`src/rtl/logic_engine_bridge.sv`:
```
// Bridge between a level-held CPU request/ack port and a ready/valid logic engine.
// One transaction is in flight at a time; a hung engine is aborted after TIMEOUT_CYCLES.
module logic_engine_bridge #(
   parameter int unsigned TIMEOUT_CYCLES = 256,
   parameter logic [31:0] ERR_DATA       = 32'hDEAD0001
) (
   input  logic        clk,
   input  logic        rst_n,
   input  logic        logic_req,
   input  logic [31:0] logic_addr,
   output logic        logic_ack,
   output logic [31:0] logic_data,
   output logic        eng_req_valid,
   input  logic        eng_req_ready,
   output logic [31:0] eng_req_addr,
   input  logic        eng_rsp_valid,
   output logic        eng_rsp_ready,
   input  logic [31:0] eng_rsp_data,
   input  logic        eng_rsp_err,
   input  logic        err_clr,
   output logic        busy,
   output logic        timeout_err,
   output logic        rsp_err,
   output logic        stale_drop,
   output logic [15:0] req_count
);

   typedef enum logic [2:0] {IDLE, ISSUE, WAIT_RSP, ACK, DRAIN} state_t;

   // Last WAIT_RSP cycle index: the abort fires after TIMEOUT_CYCLES cycles in WAIT_RSP.
   localparam logic [15:0] TO_LAST = 16'(TIMEOUT_CYCLES - 1);

   state_t      state;
   state_t      state_nxt;
   logic [15:0] to_cnt;
   logic        rsp_ready_st;
   logic        rsp_take;
   logic        to_hit;
   logic        stale_take;
   logic        latch_addr;

   always_ff @(posedge clk or negedge rst_n) begin
      if (!rst_n) state <= IDLE;
      else        state <= state_nxt;
   end

   always_comb begin
      state_nxt     = state;
      logic_ack     = 1'b0;
      eng_req_valid = 1'b0;
      rsp_ready_st  = 1'b0;
      rsp_take      = 1'b0;
      to_hit        = 1'b0;
      stale_take    = 1'b0;
      latch_addr    = 1'b0;
      busy          = (state != IDLE);
      case (state)
         IDLE: begin
            rsp_ready_st = 1'b1;
            stale_take   = eng_rsp_valid;
            if (logic_req) begin
               latch_addr = 1'b1;
               state_nxt  = ISSUE;
            end
         end
         ISSUE: begin
            eng_req_valid = 1'b1;
            if (eng_req_ready) state_nxt = WAIT_RSP;
         end
         WAIT_RSP: begin
            rsp_ready_st = 1'b1;
            // A response arriving on the final counted cycle beats the timeout.
            if (eng_rsp_valid) begin
               rsp_take  = 1'b1;
               state_nxt = ACK;
            end else if (to_cnt == TO_LAST) begin
               to_hit    = 1'b1;
               state_nxt = ACK;
            end
         end
         ACK: begin
            logic_ack = 1'b1;
            state_nxt = DRAIN;
         end
         DRAIN: begin
            rsp_ready_st = 1'b1;
            stale_take   = eng_rsp_valid;
            if (!logic_req) state_nxt = IDLE;
         end
         default: state_nxt = IDLE;
      endcase
   end

   // Ready must read low while reset is held, even though IDLE normally accepts.
   assign eng_rsp_ready = rsp_ready_st & rst_n;

   always_ff @(posedge clk or negedge rst_n) begin
      if (!rst_n) begin
         eng_req_addr <= '0;
         logic_data   <= '0;
         to_cnt       <= '0;
         timeout_err  <= 1'b0;
         rsp_err      <= 1'b0;
         stale_drop   <= 1'b0;
         req_count    <= '0;
      end else begin
         if (latch_addr) eng_req_addr <= logic_addr;

         if (rsp_take)    logic_data <= eng_rsp_data;
         else if (to_hit) logic_data <= ERR_DATA;

         if (state == ISSUE)         to_cnt <= '0;
         else if (state == WAIT_RSP) to_cnt <= to_cnt + 16'd1;

         timeout_err <= to_hit                   | (timeout_err & ~err_clr);
         rsp_err     <= (rsp_take & eng_rsp_err) | (rsp_err     & ~err_clr);
         stale_drop  <= stale_take               | (stale_drop  & ~err_clr);

         if (logic_ack) req_count <= req_count + 16'd1;
      end
   end

endmodule

```
`config.mk`:
```
export PLATFORM = asap7
export DESIGN_NAME = logic_engine_bridge
export DESIGN_NICKNAME = d
export VERILOG_FILES = /design/src/rtl/logic_engine_bridge.sv
export SDC_FILE = /design/constraint.sdc
export NUM_CORES = 1
export LEC_CHECK = 0
export ABC_AREA = 1
export BUFFER_PORTS_ARGS = -buffer_cell BUFx2_ASAP7_75t_R
export CELL_PAD_IN_SITES_DETAIL_PLACEMENT = 1
export CELL_PAD_IN_SITES_GLOBAL_PLACEMENT = 2
export CORE_UTILIZATION = 32
export CORNER = BC
export CTS_BUF_LIST = BUFx4_ASAP7_75t_R BUFx8_ASAP7_75t_R
export CTS_CLUSTER_DIAMETER = 50
export CTS_CLUSTER_SIZE = 30
export DETAILED_ROUTE_END_ITERATION = 10
export PLACE_DENSITY_LB_ADDON = 0.08
export SKIP_CTS_REPAIR_TIMING = 1
export SYNTH_ARGS = -nofsm -noshare
export SYNTH_HDL_FRONTEND = slang
export SYNTH_SLANG_ARGS = --single-unit
```
`constraint.sdc`:
```
# times in ps, capacitances in fF
create_clock -name clk -period 170 [get_ports clk]
set_input_delay 34 -clock clk [delete_from_list [all_inputs] [get_ports clk]]
set_output_delay 34 -clock clk [all_outputs]
set_load 1 [all_outputs]
```
==> load_flow_metrics.sql <==
INSERT INTO impl_metrics (metric_group, metric, value, unit) VALUES
('job', 'maxCapViolCount', '0', ''),
('sta', 'finalSetupViolations', '90', ''),
('setup_path', 'worst-endpoint-arrival', '180', 'ps'),
('synth', 'yosys.cell_types.count', '30', ''),
('power_and_ir_drop', 'vdd_ir_drop_max', '11.9', 'mV'),
('clock_tree', 'cts_made_buffers', '9', ''),
('detailed_routing', 'postRouteAntennaNets', '0', ''),
('finish', 'n_fill_cell', '1612', ''),
('sta', 'report.final.slew_viol_count', '0', ''),
('synth', 'top_cells_by_area_in_the_synthesized_netlist', 'DFFASRHQNx1, NAND2x1, NOR2x1, INVx1, AO21x1', ''),
('global_route', 'track_usage', '0.0747', ''),
('finish', 'layout_commonest_cell', 'BUFx2', ''),
('power_and_ir_drop', 'power.static_leakage', '57.7', 'nW'),
('clock_tree', 'clkLatencyLatePin', '51', 'ps'),
('setup_path', 'timing.critical_path.to_type', 'primary output', ''),
('clock_tree', 'cts.clk_slew.worst_paths', '23', 'ps'),
('status', 'failed_checks', 'setup timing', ''),
('synth', 'yosys_register_bits', '102', ''),
('global_route', 'global_route_wire_length_before_repair', '2.91', 'mm'),
('synth', 'post-synth-top-area-fraction', '0.507', ''),
('power_and_ir_drop', 'p_per_area', '37100', 'nW/um^2'),
('power_and_ir_drop', 'combinational_group_share_of_total_power', '0.525', ''),
('finish', 'synthToLayoutAreaGrowth', '44.4', '%'),
('setup_path', 'worstPathMaxFanout', '5', ''),
('global_route', 'first_global_vias', '5901', ''),
('setup_path', 'setup.worst_path.start_class', 'register', ''),
('sta', 'rsz0062_at_grt', 'true', ''),
('global_route', 'grt_max_degree', '68', ''),
('synth', 'synth_top_area_cell', 'DFFASRHQNx1', ''),
('sta', 'timing_hold_violations_final', '0', ''),
('floorplan', 'core_region_area', '233', 'um^2'),
('finish', 'multi_input_area', '32.6', 'um^2'),
('sta', 'clock_skew', '4.01', 'ps'),
('finish', 'final_layout_size_suffix_gt1_frac', '0.410', ''),
('power_and_ir_drop', 'switching_power', '1.54', 'mW'),
('hold_path', 'timing.hold.worst.class', 'input port to async pin', ''),
('clock_tree', 'tritoncts_num_sinks', '102', ''),
('setup_path', 'reg2reg_depth', '7', ''),
('synth', 'yosysWarnings', '1', ''),
('floorplan', 'dieArea', '304', 'um^2'),
('sta', 'worstMarginPinSlew', '103', 'ps'),
('synth', 'syn_inst', '539', ''),
('detailed_routing', 'dr_wl_m4', '118', 'um'),
('placement', 'finalWeightedCongestion', '0.552', ''),
('detailed_routing', 'drt_iter0_markers', '83', ''),
('sta', 'fmaxAchievable', '4.68', 'GHz'),
('power_and_ir_drop', 'p_int', '2.55', 'mW'),
('synth', 'synth-seq-area-share', '0.507', ''),
('placement', 'port_buffers', '157', ''),
('sta', 'post-route-min-period', '214', 'ps'),
('detailed_routing', 'routed-via-count', '5977', ''),
('clock_tree', 'ctsHtreeMaxLevel', '3', ''),
('detailed_routing', 'avgRoutedWirePerCell', '1.83', 'um'),
('sta', 'final_critical_path_setup_slack', '-43.7', 'ps'),
('detailed_routing', 'firstDrtPassIters', '3', ''),
('detailed_routing', 'totalWireLength', '1.91', 'mm'),
('floorplan', 'top_level_ports', '158', ''),
('global_route', 'gr-total-overflow', '0', ''),
('status', 'outcome', 'finished, violations left', ''),
('finish', 'nNetsFinal', '995', ''),
('sta', 'setup-tns-final', '-1260', 'ps'),
('synth', 'async_sr_flop_fraction', '1.00', ''),
('detailed_routing', 'viasPerCell', '5.74', ''),
('sta', 'worst_slew_margin', '0.677', ''),
('synth', 'post_synth_instance_area', '76.3', 'um^2'),
('floorplan', 'die_width', '17.4', 'um'),
('power_and_ir_drop', 'power.clock.fraction', '0.128', ''),
('detailed_routing', 'drc', '0', ''),
('finish', 'layout.area.seq', '38.7', 'um^2'),
('synth', 'synth.avg_cell_area', '0.142', 'um^2'),
('finish', 'mostFrequentLayoutCells', 'BUFx2, DFFASRHQNx1, TIEHIx1, INVx1, BUFx3', '');
==> final timing paths <==
kind                                       startpoint                      endpoint  slack (ps)
max                              state[0]$_DFFE_PN0P_                 eng_rsp_ready         -44
min                                             rst_n     req_count[14]$_DFFE_PN0P_           3
max reg2reg                      state[1]$_DFFE_PN0P_     req_count[10]$_DFFE_PN0P_         -27
min reg2reg                logic_data[10]$_DFFE_PN0P_    logic_data[10]$_DFFE_PN0P_          38
max in group asynchronous                       rst_n     logic_data[1]$_DFFE_PN0P_         132
min in group clk                       logic_addr[14]  eng_req_addr[14]$_DFFE_PN0P_           4
==> synthesized netlist by cell type, drive strengths merged, types with 7 or more instances <==
| library cell | n |
|---|---|
| AO21 | 45 |
| AOI21 | 17 |
| BUF | 19 |
| OAI21 | 27 |
| NOR2 | 59 |
| INV | 110 |
| NAND3 | 7 |
| DFFASRHQN | 102 |
| AND2 | 10 |
| XOR2 | 12 |
| NAND2 | 63 |
| AND3 | 39 |
==> stage by stage <==
stage	power (mW)	cell area (um^2)	instances	worst slack, ps	utilization
floorplan	2.60	81.2	640	-14.2	-
global placement	3.30	100	957	-3.31	0.432
detailed placement	3.33	100	957	-5.88	0.432
CTS	3.84	102	973	-62.9	0.440
global route	4.26	110	1041	-50.0	0.473
finish	4.09	110	1041	-43.7	0.473
==> power groups by stage <==
stage          combinational [mW]  sequential, mW  clock (mW)
2_1_floorplan                1.16            1.44           0
3_3_place_gp                 1.86            1.44           0
3_5_place_dp                 1.88            1.45           0
4_1_cts                      1.88            1.42       0.536
5_1_grt                      2.26            1.44       0.563
6_report                     2.14            1.42       0.524
==> layer usage <==
layer / up-vias / GRT usage / share of wire
M3: 256 / 0.144 / 0.48
M1: 2339 / - / -
M4: 113 / 0.0199 / 0.062
M2: 3269 / 0.169 / 0.40
M7: - / 0 / 0
M6: 0 / 0 / 0
M5: 0 / 0.0342 / 0.060
==> registers in the layout, summed over array words and instances (netlist names) <==
| signal | cells |
|---|---|
| eng_req_addr | 32 |
| logic_data | 32 |
| req_count | 16 |
| rsp_err | 1 |
| stale_drop | 1 |
| state | 3 |
| timeout_err | 1 |
| to_cnt | 16 |
==> cells by family after synthesis <==
logic type             share of synthesized area
AND/OR/NAND/NOR                            0.241
buffers and inverters                     0.0869
AO/OA/AOI/OAI                              0.140
flip-flops                                 0.507
XOR/XNOR                                  0.0252
other                                   0.000573
==> critical path: stages (launching register included) <==
cell,delay [ps]
DFFASRHQNx1,60
BUFx3,22
NAND2x1,10
INVx1,8
OA21x2,17
BUFx3,13
==> final cells by class <==
| cell class | count | area share |
|---|---|---|
| Clock buffer | 11 | 0.0109 |
| Clock inverter | 5 | 0.00648 |
| Multi-Input combinational cell | 307 | 0.296 |
| Tie cell | 102 | 0.0405 |
| Tap cell | 112 | 0.0296 |
| Inverter | 110 | 0.0463 |
| Sequential cell | 102 | 0.351 |
| Timing Repair Buffer | 292 | 0.220 |
(Power assumes the default switching activity.)
